$ cat src/rtl/pipelined_alu_core_if.sv
// Issue and result handshake bundle for pipelined_alu_core.
// The slave modport is the core side; the master modport is the driver/consumer side.
interface pipelined_alu_core_if #(
  parameter int DATA_W = 8,
  parameter int RA_W   = 3
);
  localparam int INSTR_W = 3 + 3 * RA_W;

  logic               in_valid;
  logic               in_ready;
  logic [INSTR_W-1:0] in_instr;
  logic               out_valid;
  logic               out_ready;
  logic [DATA_W-1:0]  out_data;
  logic [RA_W-1:0]    out_rd;
  logic               out_zero;
  logic               out_carry;

  modport master (
    output in_valid, in_instr, out_ready,
    input  in_ready, out_valid, out_data, out_rd, out_zero, out_carry
  );

  modport slave (
    input  in_valid, in_instr, out_ready,
    output in_ready, out_valid, out_data, out_rd, out_zero, out_carry
  );
endinterface

$ cat src/rtl/pipelined_alu_core.sv
// Two-stage in-order ALU core: ID register -> combinational RF read + ALU -> OUT register.
// The register file is written on the same edge the OUT register loads, so a dependent
// instruction accepted on that edge reads the new value without forwarding.
module pipelined_alu_core #(
  parameter  int DATA_W  = 8,
  parameter  int NREG    = 8,
  parameter  int ZERO_R0 = 0,
  parameter  int CNT_W   = 16,
  localparam int RA_W    = $clog2(NREG),
  localparam int INSTR_W = 3 + 3 * RA_W
) (
  input  logic                 clk,
  input  logic                 reset,
  pipelined_alu_core_if.slave  bus,
  input  logic [RA_W-1:0]      dbg_addr,
  output logic [DATA_W-1:0]    dbg_data,
  output logic [CNT_W-1:0]     retire_cnt
);

  typedef enum logic [2:0] {
    OP_ADD = 3'b000,
    OP_SUB = 3'b001,
    OP_AND = 3'b010,
    OP_OR  = 3'b011,
    OP_XOR = 3'b100,
    OP_SHL = 3'b101,
    OP_SHR = 3'b110,
    OP_LDI = 3'b111
  } op_e;

  logic [DATA_W-1:0]  rf [NREG];
  logic               id_valid;
  logic [INSTR_W-1:0] id_instr;
  op_e                id_op;
  logic [RA_W-1:0]    id_ra, id_rb, id_rd;
  logic [DATA_W-1:0]  op_a, op_b;
  logic [DATA_W:0]    wide;
  logic [DATA_W-1:0]  alu_result;
  logic               alu_carry, alu_zero;
  logic               advance, accept;
  logic               out_valid_q;
  logic [DATA_W-1:0]  out_data_q;
  logic [RA_W-1:0]    out_rd_q;
  logic               out_zero_q, out_carry_q;
  logic [CNT_W-1:0]   retire_q;
  logic               rd_writable;

  // Instruction field decode of the ID register
  always_comb begin
    id_op = op_e'(id_instr[INSTR_W-1 -: 3]);
    id_ra = id_instr[3*RA_W-1 -: RA_W];
    id_rb = id_instr[2*RA_W-1 -: RA_W];
    id_rd = id_instr[RA_W-1:0];
  end

  // Operand and debug reads; r0 is masked to zero when hard-wired
  always_comb begin
    op_a     = rf[id_ra];
    op_b     = rf[id_rb];
    dbg_data = rf[dbg_addr];
    if (ZERO_R0 != 0) begin
      if (id_ra == '0)    op_a     = '0;
      if (id_rb == '0)    op_b     = '0;
      if (dbg_addr == '0) dbg_data = '0;
    end
  end

  // ALU: result and per-result flags
  always_comb begin
    wide       = '0;
    alu_result = '0;
    alu_carry  = 1'b0;
    unique case (id_op)
      OP_ADD: begin
        wide       = {1'b0, op_a} + {1'b0, op_b};
        alu_result = wide[DATA_W-1:0];
        alu_carry  = wide[DATA_W];
      end
      OP_SUB: begin
        // the extra MSB of the widened difference is the borrow (A < B)
        wide       = {1'b0, op_a} - {1'b0, op_b};
        alu_result = wide[DATA_W-1:0];
        alu_carry  = wide[DATA_W];
      end
      OP_AND: alu_result = op_a & op_b;
      OP_OR:  alu_result = op_a | op_b;
      OP_XOR: alu_result = op_a ^ op_b;
      OP_SHL: begin
        alu_result = {op_a[DATA_W-2:0], 1'b0};
        alu_carry  = op_a[DATA_W-1];
      end
      OP_SHR: begin
        alu_result = {1'b0, op_a[DATA_W-1:1]};
        alu_carry  = op_a[0];
      end
      OP_LDI: alu_result = DATA_W'({id_ra, id_rb});
      default: ;
    endcase
    alu_zero = (alu_result == '0);
  end

  // Pipeline handshake
  always_comb begin
    advance      = id_valid && (!out_valid_q || bus.out_ready);
    bus.in_ready = !id_valid || advance;
    accept       = bus.in_valid && bus.in_ready;
    rd_writable  = !((ZERO_R0 != 0) && (id_rd == '0));
  end

  // ID stage register
  always_ff @(posedge clk or posedge reset) begin
    if (reset) begin
      id_valid <= 1'b0;
      id_instr <= '0;
    end else if (accept) begin
      id_valid <= 1'b1;
      id_instr <= bus.in_instr;
    end else if (advance) begin
      id_valid <= 1'b0;
    end
  end

  // OUT stage register, held while the consumer stalls
  always_ff @(posedge clk or posedge reset) begin
    if (reset) begin
      out_valid_q <= 1'b0;
      out_data_q  <= '0;
      out_rd_q    <= '0;
      out_zero_q  <= 1'b0;
      out_carry_q <= 1'b0;
    end else if (advance) begin
      out_valid_q <= 1'b1;
      out_data_q  <= alu_result;
      out_rd_q    <= id_rd;
      out_zero_q  <= alu_zero;
      out_carry_q <= alu_carry;
    end else if (out_valid_q && bus.out_ready) begin
      out_valid_q <= 1'b0;
    end
  end

  // Register file write-back on advance
  always_ff @(posedge clk or posedge reset) begin
    if (reset) begin
      rf <= '{default: '0};
    end else if (advance && rd_writable) begin
      rf[id_rd] <= alu_result;
    end
  end

  // Retire counter, wraps naturally
  always_ff @(posedge clk or posedge reset) begin
    if (reset) begin
      retire_q <= '0;
    end else if (advance) begin
      retire_q <= retire_q + CNT_W'(1);
    end
  end

  // Output port mapping
  always_comb begin
    bus.out_valid = out_valid_q;
    bus.out_data  = out_data_q;
    bus.out_rd    = out_rd_q;
    bus.out_zero  = out_zero_q;
    bus.out_carry = out_carry_q;
    retire_cnt    = retire_q;
  end

endmodule

$ cat src/flat_wrapper.sv
// flat-port wrapper written by rule: the top's interface ports become plain ports
module pipelined_alu_core_flat 
#(
  parameter  int DATA_W  = 8,
  parameter  int NREG    = 8,
  parameter  int ZERO_R0 = 0,
  parameter  int CNT_W   = 16,
  localparam int RA_W    = $clog2(NREG),
  localparam int INSTR_W = 3 + 3 * RA_W
)
  (clk, reset, dbg_addr, dbg_data, retire_cnt, bus_in_valid, bus_in_instr, bus_out_ready, bus_in_ready, bus_out_valid, bus_out_data, bus_out_rd, bus_out_zero, bus_out_carry);
  pipelined_alu_core_if #(.DATA_W(DATA_W), .RA_W((3))) bus_i ();
  input  logic clk;
  input  logic reset;
  input  logic [RA_W-1:0] dbg_addr;
  output logic [DATA_W-1:0] dbg_data;
  output logic [CNT_W-1:0] retire_cnt;
  input wire logic [$bits(bus_i.in_valid)-1:0] bus_in_valid;
  input wire logic [$bits(bus_i.in_instr)-1:0] bus_in_instr;
  input wire logic [$bits(bus_i.out_ready)-1:0] bus_out_ready;
  output wire logic [$bits(bus_i.in_ready)-1:0] bus_in_ready;
  output wire logic [$bits(bus_i.out_valid)-1:0] bus_out_valid;
  output wire logic [$bits(bus_i.out_data)-1:0] bus_out_data;
  output wire logic [$bits(bus_i.out_rd)-1:0] bus_out_rd;
  output wire logic [$bits(bus_i.out_zero)-1:0] bus_out_zero;
  output wire logic [$bits(bus_i.out_carry)-1:0] bus_out_carry;
  assign bus_i.in_valid = bus_in_valid;
  assign bus_i.in_instr = bus_in_instr;
  assign bus_i.out_ready = bus_out_ready;
  assign bus_in_ready = bus_i.in_ready;
  assign bus_out_valid = bus_i.out_valid;
  assign bus_out_data = bus_i.out_data;
  assign bus_out_rd = bus_i.out_rd;
  assign bus_out_zero = bus_i.out_zero;
  assign bus_out_carry = bus_i.out_carry;
  pipelined_alu_core #(.DATA_W(DATA_W), .NREG(NREG), .ZERO_R0(ZERO_R0), .CNT_W(CNT_W)) u_core (.clk(clk), .reset(reset), .bus(bus_i), .dbg_addr(dbg_addr), .dbg_data(dbg_data), .retire_cnt(retire_cnt));
endmodule
$ cat config.mk
export PLATFORM = asap7
export DESIGN_NAME = pipelined_alu_core_flat
export DESIGN_NICKNAME = d
export VERILOG_FILES = /design/src/rtl/pipelined_alu_core_if.sv /design/src/rtl/pipelined_alu_core.sv /design/src/flat_wrapper.sv
export SDC_FILE = /design/constraint.sdc
export NUM_CORES = 1
export LEC_CHECK = 0
export BUFFER_PORTS_ARGS = -buffer_cell BUFx2_ASAP7_75t_R
export CAP_MARGIN = 10
export CORE_MARGIN = 1
export CORE_UTILIZATION = 56
export CORNER = WC
export CTS_CLUSTER_SIZE = 40
export DETAILED_ROUTE_END_ITERATION = 12
export PLACE_DENSITY = 0.9
export SLEW_MARGIN = 10
export SYNTH_ARGS = -nofsm -noshare
export SYNTH_HDL_FRONTEND = slang
export SYNTH_SLANG_ARGS = --single-unit
$ cat constraint.sdc
# times in ps, capacitances in fF
create_clock -name clk -period 840 [get_ports clk]
set_clock_uncertainty 20 [all_clocks]
set_input_delay 84 -clock clk [delete_from_list [all_inputs] [get_ports clk]]
set_output_delay 84 -clock clk [all_outputs]
set_load 1 [all_outputs]
# After elaboration in Yosys (flattened, before gate mapping)
# Index checks and enable logic that the tools add are counted.
# totals
inputBits	19
mem_count	0
latch_bits	0
regBits	107
mem_bits_ro	0
ram_bits	0
# classes
n_mul	0
order_cmp	5
n_reduce_logical	12
mux	18
bitwise	7
eq_ne	7
shifts	0
n_addsub	3
div_mod_pow	0
# ops
op	count
$bmux W8 S3	3
$bwmux W64	1
$pmux W8 S8	1
$mux W8	7
$demux W8 S3	1
$add A16 B1 Y16 const B	1
$ge A4 B4 Y1 const B	4
$not A3 Y4	4
$eq A3 B3 Y1 const B	4
$add A8 B8 Y9	1
$sub A8 B8 Y9	1
$and A8 B8 Y8	1
$logic_not A8 Y1	1
$or A8 B8 Y8	1
$xor A8 B8 Y8	1
$eq A3 B2 Y1 const B	2
$logic_and A1 B1 Y1	4
$lt A4 B1 Y1 const B	1
$mux W1	4
$pmux W1 S4	1
$reduce_bool A2 Y1	2
$eq A3 B1 Y1 const B	1
$logic_not A3 Y1	1
$logic_not A1 Y1	2
$logic_or A1 B1 Y1	2

# Depth between registers and ports, before layout
# Gate-level depths: netlist (run 1).
# logic_depth
ltp_word	7
ltp_mapped	19
ltp_nobuf	16

# Least setup slack after synthesis (run 1)
# Ideal clock, no wire load.
# synth_path
path_type	flip-flop to flip-flop
from	reg u_core.id_instr[3]
to	reg u_core.out_zero_q (netlist: u_core.bus.out_zero)
arrival_time_ps	840.0
setup_time_ps	41.9
required_ps	778.1
period_less_slack_ps	901.9
path_buffers	4
path_stages_with_launch	20
setup_slack_ps	-61.9
path_cell_list	DFFASRHQNx1 > BUFx12f > BUFx12f > BUFx2 > NAND2x1 > OA21x2 > AOI221x1 > INVx2 > MAJx2 > OA21x2 > INVx1 > FAx1 > AO21x1 > AO33x2 > XNOR2x2 > AO221x1 > AO32x1 > BUFx2 > OR4x1 > OAI22x1
# synth_via
elab_chain_len	7
# synth_rtl
element	line_no	text
from (decl)	pipelined_alu_core.sv:33	logic [INSTR_W-1:0] id_instr;
from (signal assigned)	pipelined_alu_core.sv:117	id_instr <= bus.in_instr;
$not A3 Y4 (not written as such)	pipelined_alu_core.sv:59	op_b = rf[id_rb];
$bmux W8 S3	pipelined_alu_core.sv:59	
$mux W8 (not written as such) (2 in a row)	pipelined_alu_core.sv:59	
$sub A8 B8 Y9, or another cell as far along	pipelined_alu_core.sv:81	wide = {1'b0, op_a} - {1'b0, op_b};
$pmux W8 S8 (*)	pipelined_alu_core.sv:73	unique case (id_op)
$logic_not A8 Y1 (*)	pipelined_alu_core.sv:99	alu_zero = (alu_result == '0);
to (signal assigned)	pipelined_alu_core.sv:135	out_zero_q <= alu_zero;
to (decl)	pipelined_alu_core.sv:44	logic out_zero_q, out_carry_q;
# Mark *: on every way between the ends. The rest lies on a longest branch, timed or not. The select of a mux whose other input is x is not followed.
# A chain may end at the register's enable or synchronous reset.

# Worst setup path in the final report (run 1)
# layout_path
from	reg u_core.id_instr[5]
to	reg u_core.out_zero_q (netlist: u_core.bus.out_zero)
# The elaborated chain is that of the path after synthesis.

==> results of run 1 <==
==> layout make-up <==
cell class	instances	area [um^2]
Tie cell	107	4.68
Timing Repair Buffer	130	10.0
Tap cell	106	3.09
Clock buffer	9	0.919
Inverter	109	4.90
Sequential cell	107	40.6
Clock inverter	7	1.72
Fill cell	918	74.8
Multi-Input combinational cell	642	66.4
==> stage by stage <==
stage | TNS (ps) | hold WS [ps]
5_1_grt | -156 | 1.02
3_3_place_gp | 0 | 69.3
3_5_place_dp | -2.73 | 70.5
4_1_cts | -3.14 | 3.83
6_report | -14.1 | 5.20
2_1_floorplan | -52.0 | 56.5
==> worst min-delay path by stage <==
| stage | startpoint | end |
|---|---|---|
| after CTS | bus_in_valid | u_core.id_valid |
| after floorplan | bus_out_ready | u_core.bus.out_valid |
| final | bus_in_valid | u_core.id_valid |
| after global placement | u_core.bus.out_zero | u_core.bus.out_zero |
| after detailed placement | u_core.bus.out_zero | u_core.bus.out_zero |
| after global routing | bus_in_instr[1] | u_core.id_instr[1] |
==> repair_timing <==
action / in CTS / in global routing
setup buffers: 3 / 1
pin swaps: 4 / 4
hold buffers: 16 / 0
resized for setup: 3 / 2
endpoints found under the hold margin: 42 / 0
setup endpoints to repair: 7 / 12
==> logic make-up (layout without fill, tap and decap cells) <==
group / Yosys count / count (layout) / synth area share, %
and+or+nand+nor: 310 / 310 / 23.5
xor gates and xnor gates: 25 / 25 / 3.44
buffers and inverters: 181 / 255 / 9.37
DFF: 107 / 107 / 34.4
AOI/OAI and AO/OA: 290 / 290 / 27.2
adders and majority gates: 17 / 17 / 2.08
other: 1 / 107 / 0.0371
==> worst reg2reg max path: stages, from the launching register on <==
cell and delay, ps:
DFFASRHQNx1 123, BUFx6f 44, AND2x4 31, OA211x2 53, AO21x1 37, AOI221x1 31
INVx2 18, MAJx2 43, OA21x2 39, INVx2 14, FAx1 35, AO21x1 43
AO33x2 63, XNOR2x2 42, AO221x1 43, AO32x1 51, OR4x1 68, OAI22x1 24
==> cell usage in the layout, fill, tap and decap left out, types with 3 or more instances in the layout <==
cell type,instances
TIEHIx1,107
FAx1,3
OA211x2,85
BUFx6f,5
NAND2x1,165
AO221x1,12
OR4x1,6
XNOR2x2,21
OR5x1,3
INVx1,103
DFFASRHQNx1,107
XNOR2x1,3
AOI211x1,4
AND2x2,26
OR3x1,53
BUFx4,9
AO32x1,6
OR2x2,8
NOR3x1,5
AOI221x1,3
INVx2,4
OAI21x1,6
NOR2x1,27
AO21x1,53
AND3x1,13
OA21x2,110
BUFx2,120
MAJx2,14
==> flip-flops by register name (all words and copies together), names as in the netlist <==
name,count
u_core.bus.out_carry,1
u_core.bus.out_data,8
u_core.bus.out_rd,3
u_core.bus.out_valid,1
u_core.bus.out_zero,1
u_core.id_instr,12
u_core.id_valid,1
u_core.retire_cnt,16
u_core.rf,64
==> per-layer routing <==
metal	track usage, %	vias up	routed length [um]	share of wire (%)
M7	0	-	0	0
M6	0	0	0	0
M3	25.2	956	1390	50
M4	2.54	107	435	16
M5	3.45	0	110	3.9
M2	29.7	5023	862	31
M1	-	3394	-	-
==> power by group <==
part / switching [W] / leakage, nW / internal, W
Clock: 0.0000495 / 33.7 / 0.0000223
Combinational: 0.000206 / 847 / 0.000246
Sequential: 0.0000585 / 284 / 0.000188
==> summary.md, run 1 <==
| Metric | Value |
|---|---|
| Finished Layout Cells | 1217 |
| Placed Instances | 1181 |
| Most common cell in the netlist | NAND2x1 |
| CP required | 890 ps |
| Top post-synthesis cells by count | 165 x NAND2x1, 110 x OA21x2, 107 x DFFASRHQNx1 |
| Total power | 0.000771 W |
| Worst R2R End | u_core.bus.out_zero |
| Num CTS Buffers | 9 |
| Critical Path End Type | flip-flop |
| Place WS | -2.73 ps |
| Initial cell density of the core | 57.0% |
| Post-route DRC | 0 |
| CP Class | flip-flop to flip-flop |
| Hold Crit Class | input pin to flip-flop |
| Critical Path AT | 903 ps |
| Clk sinks | 107 |
| Yosys warns | 1 |
| Total GRT Usage | 12.4% |
| Cell Rows | 53 |
| RSZ-0062 raised after global routing | yes |
| Max VDD drop | 1680 uV |
| Slack of the critical path | -12.6 ps |
| DR vias/cell | 7.79 |
| Routed Antenna Nets | 0 |
| Leak | 1160 nW |
| Worst path bufs/invs | 3 |
| Core ar. | 207 um^2 |
| Starting DRT DRC Count | 376 |
| Root buffer cell | BUFx4 |
| Max Slew Vio Count | 0 |
| Worst-path clk slew | 58 ps |
| Hold Path Depth | 3 |
| CP startpoint | u_core.id_instr[5] |
| FF+latch count, synth | 107 |
| Layout net count | 1128 |
| Mapped Avg Cell Area | 0.127 um^2 |
| Drt wl/cell | 2.30 um |
| Distinct cells, synth | 41 |
| First-pass GRT wire length | 4300 um |
| Fmax | 1170 MHz |
| Max cap viols | 0 |
| Die width | 16.5 um |
| Sequential area share after synthesis | 34.4% |
| FF-to-FF setup slack | -13 ps |
| Post-route cell area | 132 um^2 |
| Area Overhead vs Synth | 12.1% |
| Die area | 273 um^2 |
| Fraction of registers with async set or reset after synthesis | 100% |
| Main synth FF type | DFFASRHQNx1 |
| Dpl hpwl | 2030 um |
| Worst path slowest cell | DFFASRHQNx1 |
| Largest cells by area after synthesis | DFFASRHQNx1 34%, NAND2x1 12%, OA21x2 9.5%, OA211x2 8.4%, AO21x1 3.9% |
| Minimum clock period | 853 ps |
| Via count | 9480 |
| IO Pins | 58 |
| Final Cycle Share | 101% |
| Mapped cell area | 118 um^2 |
| Worst-Margin Slew | 266 ps |
| Yosys top cell by area | DFFASRHQNx1 |
| Post-Synthesis Cells | 931 |
| Crit path max-delay family | compound AO/OA/AOI/OAI gates |
| CTS tree | built |
| Die extent in y | 16.5 um |
| Drt pass-1 iters | 4 |
| GR Overflow Total | 0 |
| R2R cell count | 17 |
| Failing checks | setup timing |
| Vias in the first global route | 8365 |
| Crit path max fanout | 6 |
| Fraction of layout cells with a size suffix above 1 | 38.3% |
| Final Hold Fails | 0 |
| Final setup fails | 3 |
| # diodes | 0 |
| Clk buf depth | 2 |
| GPL Wtd Cong | 0.599 |
| Crit path depth | 17 |
| PortBufs | 57 |
| Largest net degree at the start of global routing | 79 |
| Worst path max stage delay | 123 ps |
| Status | complete, but fails checks |
| Crit start category | flip-flop |
| DRT Wirelength | 2800 um |
| H-tree depth | 3 |
| PwrDens | 5830 nW/um^2 |
| Top cell type's share of synthesized area | 34.4% |
| Slew headroom | 16.8% |
| Crit-path cells | BUFx6f > AND2x4 > OA211x2 > AO21x1 > AOI221x1 > INVx2 > MAJx2 > OA21x2 > INVx2 > FAx1 > AO21x1 > AO33x2 > XNOR2x2 > AO221x1 > AO32x1 > OR4x1 > OAI22x1 |
| Critical Path End | u_core.bus.out_zero |
| Worst R2R Start | u_core.id_instr[5] |
| Fin util | 63.9% |
| Worst skew pair latency | 107 ps |
| Placement-stage cell area | 128 um^2 |
No activity file was read; power rests on OpenSTA's default activity.
==> inputs of run 2 (changes only) <==
--- a/config.mk
+++ b/config.mk
@@ -12,6 +12,7 @@
 export CORNER = WC
 export CTS_CLUSTER_SIZE = 40
 export DETAILED_ROUTE_END_ITERATION = 12
+export MAX_ROUTING_LAYER = M5
 export PLACE_DENSITY = 0.9
 export SLEW_MARGIN = 10
 export SYNTH_ARGS = -nofsm -noshare
==> summary.md, run 2 (same netlist as run 1, synthesis figures left out) <==
| Metric | Value |
|---|---|
| Status | complete, no violations (was complete, but fails checks) |
| Layout net count | 1127 (was 1128) |
| Worst path max stage delay | 121 ps (was 123 ps) |
| Clk sinks | 107 (unchanged) |
| DR vias/cell | 7.71 (was 7.79) |
| Worst skew pair latency | 106 ps (was 107 ps) |
| IO Pins | 58 (unchanged) |
| Via count | 9372 (was 9480) |
| Routed Antenna Nets | 0 (unchanged) |
| Root buffer cell | BUFx4 (unchanged) |
| Crit path max fanout | 8 (was 6) |
| Largest net degree at the start of global routing | 79 (unchanged) |
| First-pass GRT wire length | 4230 um (was 4300 um) |
| Crit path max-delay family | compound AO/OA/AOI/OAI gates (unchanged) |
| Crit path depth | 17 (unchanged) |
| CP Class | flip-flop to flip-flop (unchanged) |
| Final Hold Fails | 0 (unchanged) |
| Finished Layout Cells | 1216 (was 1217) |
| PortBufs | 57 (unchanged) |
| Fmax | 1190 MHz (was 1170 MHz) |
| Vias in the first global route | 8196 (was 8365) |
| Hold Crit Class | input pin to flip-flop (unchanged) |
| Drt wl/cell | 2.25 um (was 2.30 um) |
| Clk buf depth | 2 (unchanged) |
| Total GRT Usage | 15.9% (was 12.4%) |
| Max reg flops | 64 (unchanged) |
| Most common cell after layout, fill and taps aside | NAND2x1 (unchanged) |
| Crit start category | flip-flop (unchanged) |
| CTS tree | built (unchanged) |
| Die width | 16.5 um (unchanged) |
| Slew headroom | 14.9% (was 16.8%) |
| Num CTS Buffers | 9 (unchanged) |
| Die extent in y | 16.5 um (unchanged) |
| Critical Path End Type | flip-flop (unchanged) |
| Max Slew Vio Count | 0 (unchanged) |
| Fraction of layout cells with a size suffix above 1 | 38.3% (about the same) |
| RSZ-0062 raised after global routing | yes (unchanged) |
| Initial cell density of the core | 57.0% (unchanged) |
| Worst-Margin Slew | 272 ps (was 266 ps) |
| H-tree depth | 3 (unchanged) |
| FF-to-FF setup slack | 0.7 ps (was -13 ps) |
| Placed Instances | 1181 (unchanged) |
| Max cap viols | 0 (unchanged) |
| GR Overflow Total | 0 (unchanged) |
| Core ar. | 207 um^2 (unchanged) |
| Worst-path clk slew | 59 ps (was 58 ps) |
| Post-route cell area | 132 um^2 (about the same) |
| Critical Path AT | 891 ps (was 903 ps) |
| Multi-input gate area | 66.4 um^2 (unchanged) |
| Seq. cell area | 40.6 um^2 (unchanged) |
| Starting DRT DRC Count | 334 (was 376) |
| Area Overhead vs Synth | 12.2% (was 12.1%) |
| Biggest register | u_core.rf (unchanged) |
| GPL Wtd Cong | 0.680 (was 0.599) |
| Worst path bufs/invs | 3 (unchanged) |
| Cell Rows | 53 (unchanged) |
| DRT Wirelength | 2740 um (was 2800 um) |
| Drt pass-1 iters | 4 (unchanged) |
| R2R cell count | 17 (unchanged) |
| Crit-path cells | BUFx6f > AND2x4 > OA211x2 > AO21x1 > AOI221x1 > INVx2 > MAJx2 > OA21x2 > INVx2 > FAx1 > AO21x1 > AO33x2 > XNOR2x2 > AO221x1 > AO32x1 > OR4x1 > OAI22x1 (unchanged) |
| Max VDD drop | 1690 uV (was 1680 uV) |
| Final setup fails | 0 (was 3) |
| CP required | 891 ps (was 890 ps) |
| Hold Path Depth | 3 (unchanged) |
| Fillers | 1006 (was 918) |
| Leak | 1170 nW (was 1160 nW) |
| PwrDens | 5800 nW/um^2 (was 5830 nW/um^2) |
| Worst path slowest cell | DFFASRHQNx1 (unchanged) |
| Dpl hpwl | 2000 um (was 2030 um) |
| Post-route DRC | 0 (unchanged) |
| Minimum clock period | 839 ps (was 853 ps) |
| Die area | 273 um^2 (unchanged) |
| Leading cell types in the layout, fill and taps excluded | 165 x NAND2x1, 118 x BUFx2, 110 x OA21x2 (was 165 x NAND2x1, 120 x BUFx2, 110 x OA21x2) |
| Placement-stage cell area | 128 um^2 (unchanged) |
| Final Cycle Share | 99.9% (was 101%) |
| # diodes | 0 (unchanged) |
[run 2: cell types whose count changed in the layout (fill, tap and decap cells not counted), sizes merged]
cell / previous run / this run
BUF: 139 / 138
[run 2: metal layers]
metal | up-vias | track usage (%) | routed length [um]
M6 | 0 | - | 0
M4 | 93 | 2.01 | 377
M3 | 852 | 25.2 | 1380
M5 | 0 | 2.98 | 92
M7 | - | - | 0
M1 | 3391 | - | -
M2 | 5036 | 29.3 | 887
[run 2: worst paths after layout]
| check | endpoint | start |
|---|---|---|
| worst max-delay path | u_core.bus.out_zero | u_core.id_instr[5] |
| worst min-delay path | u_core.id_instr[9] | bus_in_instr[9] |
| worst max register to register | u_core.bus.out_zero | u_core.id_instr[5] |
| worst min register to register | u_core.bus.out_zero | u_core.bus.out_zero |
| max in group asynchronous | u_core.rf[24] | reset |
| min in group asynchronous | u_core.bus.out_data[0] | reset |
[run 2: report_power, final]
part | total (W) | leakage (nW) | internal [W] | switching [W]
sequential | 0.000246 | 284 | 0.000188 | 0.0000576
clock | 0.0000721 | 33.7 | 0.0000223 | 0.0000498
combinational | 0.000451 | 852 | 0.000245 | 0.000205
[run 2: tightest hold or removal path, cell delays in order]
cell and delay, ps:
BUFx2 24, BUFx2 27, OA21x2 34
[run 2: metrics by stage]
step / setup slack, ps / TNS [ps] / utilization (%) / power [W] / hold slack, ps
2_1_floorplan: -52.0 / -52.0 / - / 0.000621 / 56.5
3_3_place_gp: 17.8 / 0 / 61.8 / 0.000683 / 69.3
3_5_place_dp: 10.9 / 0 / 61.8 / 0.000689 / 70.3
4_1_cts: 0.120 / 0 / 63.7 / 0.000761 / 7.19
5_1_grt: -21.5 / -114 / 64.0 / 0.000793 / 3.22
6_report: 0.682 / 0 / 64.0 / 0.000769 / 8.91
[run 2: layout make-up]
class	count	share of cell area (%)
Clock inverter	7	1.30
Timing Repair Buffer	129	7.68
Inverter	109	3.70
Sequential cell	107	30.6
Clock buffer	9	0.694
Tie cell	107	3.53
Multi-Input combinational cell	642	50.1
Tap cell	106	2.33
[run 2: repair_timing]
action	4_1_cts	5_1_grt
resized for setup	0	5
endpoints found under the setup margin	0	28
setup buffers	0	1
hold buffers	17	0
hold endpoints to repair	43	0
==> inputs of run 3 (changes only) <==
--- a/config.mk
+++ b/config.mk
@@ -8,12 +8,13 @@
 export BUFFER_PORTS_ARGS = -buffer_cell BUFx2_ASAP7_75t_R
 export CAP_MARGIN = 10
 export CORE_MARGIN = 1
-export CORE_UTILIZATION = 56
+export CORE_UTILIZATION = 30
 export CORNER = WC
 export CTS_CLUSTER_SIZE = 40
 export DETAILED_ROUTE_END_ITERATION = 12
 export MAX_ROUTING_LAYER = M5
-export PLACE_DENSITY = 0.9
+export PLACE_DENSITY = 0.6
+export RECOVER_POWER = 100
 export SLEW_MARGIN = 10
 export SYNTH_ARGS = -nofsm -noshare
 export SYNTH_HDL_FRONTEND = slang
==> summary.md, run 3 (same netlist as run 1, synthesis figures left out) <==
| Metric | Value |
|---|---|
| Failing checks | slew limit |
| FF-to-FF setup slack | 3 ps (was 0.7 ps) |
| Critical Path End Type | flip-flop (unchanged) |
| GPL Wtd Cong | 0.656 (was 0.680) |
| Max reg flops | 64 (unchanged) |
| Root buffer cell | BUFx4 (unchanged) |
| Fraction of layout cells with a size suffix above 1 | 38.7% (was 38.3%) |
| CP required | 894 ps (was 891 ps) |
| Crit path max-delay family | compound AO/OA/AOI/OAI gates (unchanged) |
| Cell Rows | 73 (was 53) |
| Vias in the first global route | 7924 (was 8196) |
| CTS tree | built (unchanged) |
| Crit start category | flip-flop (unchanged) |
| Fillers | 1875 (was 1006) |
| DRT Wirelength | 3000 um (was 2740 um) |
| Fmax | 1190 MHz (about the same) |
| Final Cycle Share | 99.7% (was 99.9%) |
| CP Class | flip-flop to flip-flop (unchanged) |
| Via count | 9152 (was 9372) |
| PwrDens | 5780 nW/um^2 (was 5800 nW/um^2) |
| PortBufs | 57 (unchanged) |
| Total GRT Usage | 9.66% (was 15.9%) |
| Die area | 477 um^2 (was 273 um^2) |
| Initial cell density of the core | 30.3% (was 57.0%) |
| Final setup fails | 0 (unchanged) |
| Wire length on M3 | 1500 um (was 1380 um) |
| Die width | 21.8 um (was 16.5 um) |
| Layout net count | 1138 (was 1127) |
| Max VDD drop | 1230 uV (was 1690 uV) |
| CP startpoint | u_core.id_instr[6] (was u_core.id_instr[5]) |
| Status | complete, but fails checks (was complete, no violations) |
| H-tree depth | 3 (unchanged) |
| Starting DRT DRC Count | 233 (was 334) |
| Biggest register | u_core.rf (unchanged) |
| Placement-stage cell area | 130 um^2 (was 128 um^2) |
| Sequential group share of total power | 31.8% (was 32.0%) |
| Switching Fraction | 40.5% (was 40.6%) |
| Die extent in y | 21.8 um (was 16.5 um) |
| Crit-path cells | BUFx6f > NAND2x1 > OA211x2 > OR3x1 > NAND2x2 > INVx3 > MAJx2 > OA21x2 > INVx2 > FAx1 > AO21x1 > AO33x2 > XNOR2x2 > AO221x1 > AO32x1 > OR4x1 > OAI22x1 (was BUFx6f > AND2x4 > OA211x2 > AO21x1 > AOI221x1 > INVx2 > MAJx2 > OA21x2 > INVx2 > FAx1 > AO21x1 > AO33x2 > XNOR2x2 > AO221x1 > AO32x1 > OR4x1 > OAI22x1) |
| Comb pwr share | 59.1% (was 58.6%) |
| Worst skew pair latency | 106 ps (about the same) |
| GR Overflow Total | 0 (unchanged) |
| Worst-Margin Slew | 661 ps (was 272 ps) |
| Post-route DRC | 0 (unchanged) |
| R2R cell count | 17 (unchanged) |
| Clk sinks | 107 (unchanged) |
| Minimum clock period | 837 ps (was 839 ps) |
| Internal power | 0.000462 W (was 0.000455 W) |
| Clock network fraction of design power | 9.0% (was 9.4%) |
| Core ar. | 390 um^2 (was 207 um^2) |
| Leak | 1180 nW (was 1170 nW) |
| Drt wl/cell | 2.36 um (was 2.25 um) |
| Hold Crit Class | input pin to flip-flop (unchanged) |
| Leading cell types in the layout, fill and taps excluded | 165 x NAND2x1, 127 x BUFx2, 110 x OA21x2 (was 165 x NAND2x1, 118 x BUFx2, 110 x OA21x2) |
| M4 Routed Length | 215 um (was 377 um) |
| RSZ-0062 raised after global routing | yes (unchanged) |
| Worst-path clk slew | 55 ps (was 59 ps) |
| DR vias/cell | 7.22 (was 7.71) |
| Fin util | 34.5% (was 64.0%) |
| Worst path max stage delay | 114 ps (was 121 ps) |
| Crit path max fanout | 7 (was 8) |
| Worst R2R Start | u_core.id_instr[6] (was u_core.id_instr[5]) |
| M2 wire length | 1220 um (was 887 um) |
| Max cap viols | 0 (unchanged) |
| Post-route cell area | 135 um^2 (was 132 um^2) |
| Num CTS Buffers | 9 (unchanged) |
| Most common cell after layout, fill and taps aside | NAND2x1 (unchanged) |
| # diodes | 0 (unchanged) |
| Worst path slowest cell | DFFASRHQNx1 (unchanged) |
| Max Slew Vio Count | 110 (was 0) |
| Switching power total | 0.000314 W (was 0.000312 W) |
| Slew headroom | -107% (was 14.9%) |
| Worst path bufs/invs | 3 (unchanged) |
| Routed Antenna Nets | 0 (unchanged) |
| First-pass GRT wire length | 4460 um (was 4230 um) |
| Clk buf depth | 2 (unchanged) |
| Hold Path Depth | 3 (unchanged) |
| Hold path startpoint | bus_in_instr[9] (unchanged) |
| Worst R2R End | u_core.bus.out_zero (unchanged) |
| Dpl hpwl | 2280 um (was 2000 um) |
| Final Hold Fails | 0 (unchanged) |
| Hold EP | u_core.id_instr[9] (unchanged) |
| IO Pins | 58 (unchanged) |
| Critical Path AT | 891 ps (about the same) |
| Largest net degree at the start of global routing | 61 (was 79) |
| Area Overhead vs Synth | 14.0% (was 12.2%) |
| Drt pass-1 iters | 4 (unchanged) |
run 3: cell count changes in the layout (fill, tap and decap cells not counted), sizes merged:
cell	delta
BUF	+12
INV	-2
CKINVDC	+1
run 3: how the worst max path moves through the flow:
stage                                to  depth (start not counted)
floorplan           u_core.bus.out_zero                         18
global placement    u_core.bus.out_zero                         15
detailed placement  u_core.bus.out_zero                         15
CTS                 u_core.bus.out_zero                         17
global route        u_core.bus.out_zero                         17
finish              u_core.bus.out_zero                         17
run 3: area by class of cell:
cell class	instances	area [um^2]	area share, %
tie	107	4.68	3.48
clock inverter	6	1.74	1.29
multi-input combinational	642	66.3	49.3
tap	146	4.26	3.16
timing repair buffer	140	11.0	8.20
inverter	109	4.84	3.60
clock buffer	10	1.09	0.813
sequential	107	40.6	30.1
run 3: worst register-to-register path: cells and delay by family (launching register included):
family	cells	stage delay, ps
AOI/OAI and AO/OA	7	320
and+or+nand+nor	4	168
DFF	1	114
adders and majority gates	2	73
buffers and inverters	3	70
xor gates and xnor gates	1	41
run 3: repair_timing:
| item | CTS | global route |
|---|---|---|
| gates cloned | 0 | 1 |
| hold endpoints to repair | 60 | 0 |
| hold buffers | 15 | 0 |
| setup buffers | 2 | 5 |
| setup endpoints to repair | 10 | 10 |
| pin swaps | 0 | 10 |
| resized for setup | 2 | 1 |
run 3: stage by stage:
step                      hold WS [ps]  setup TNS (ps)  power [W]  setup slack (ps)  cells
after floorplan                   56.5           -52.0   0.000621             -52.0   1037
after global placement            71.2               0   0.000702              7.77   1228
after detailed placement          70.9               0   0.000703              1.40   1228
after CTS                         4.89               0   0.000774             0.841   1261
after global routing             0.566           -58.9   0.000807             -18.8   1267
final                             7.95               0   0.000777              2.90   1267
run 3: power groups by stage:
stage	clock network, W	registers [W]	logic (W)
CTS	0.0000712	0.000247	0.000457
global placement	0	0.000250	0.000451
global route	0.0000745	0.000251	0.000481
detailed placement	0	0.000250	0.000453
finish	0.0000702	0.000247	0.000460
floorplan	0	0.000241	0.000380
run 3: per-layer routing:
layer / vias up / share of wire (%) / GRT usage (%)
M1: 3413 / - / -
M2: 5184 / 41 / 17.8
M3: 497 / 50 / 15.4
M4: 58 / 7.2 / 1.24
M5: 0 / 2.1 / 1.52
M6: 0 / 0 / -
M7: - / 0 / -
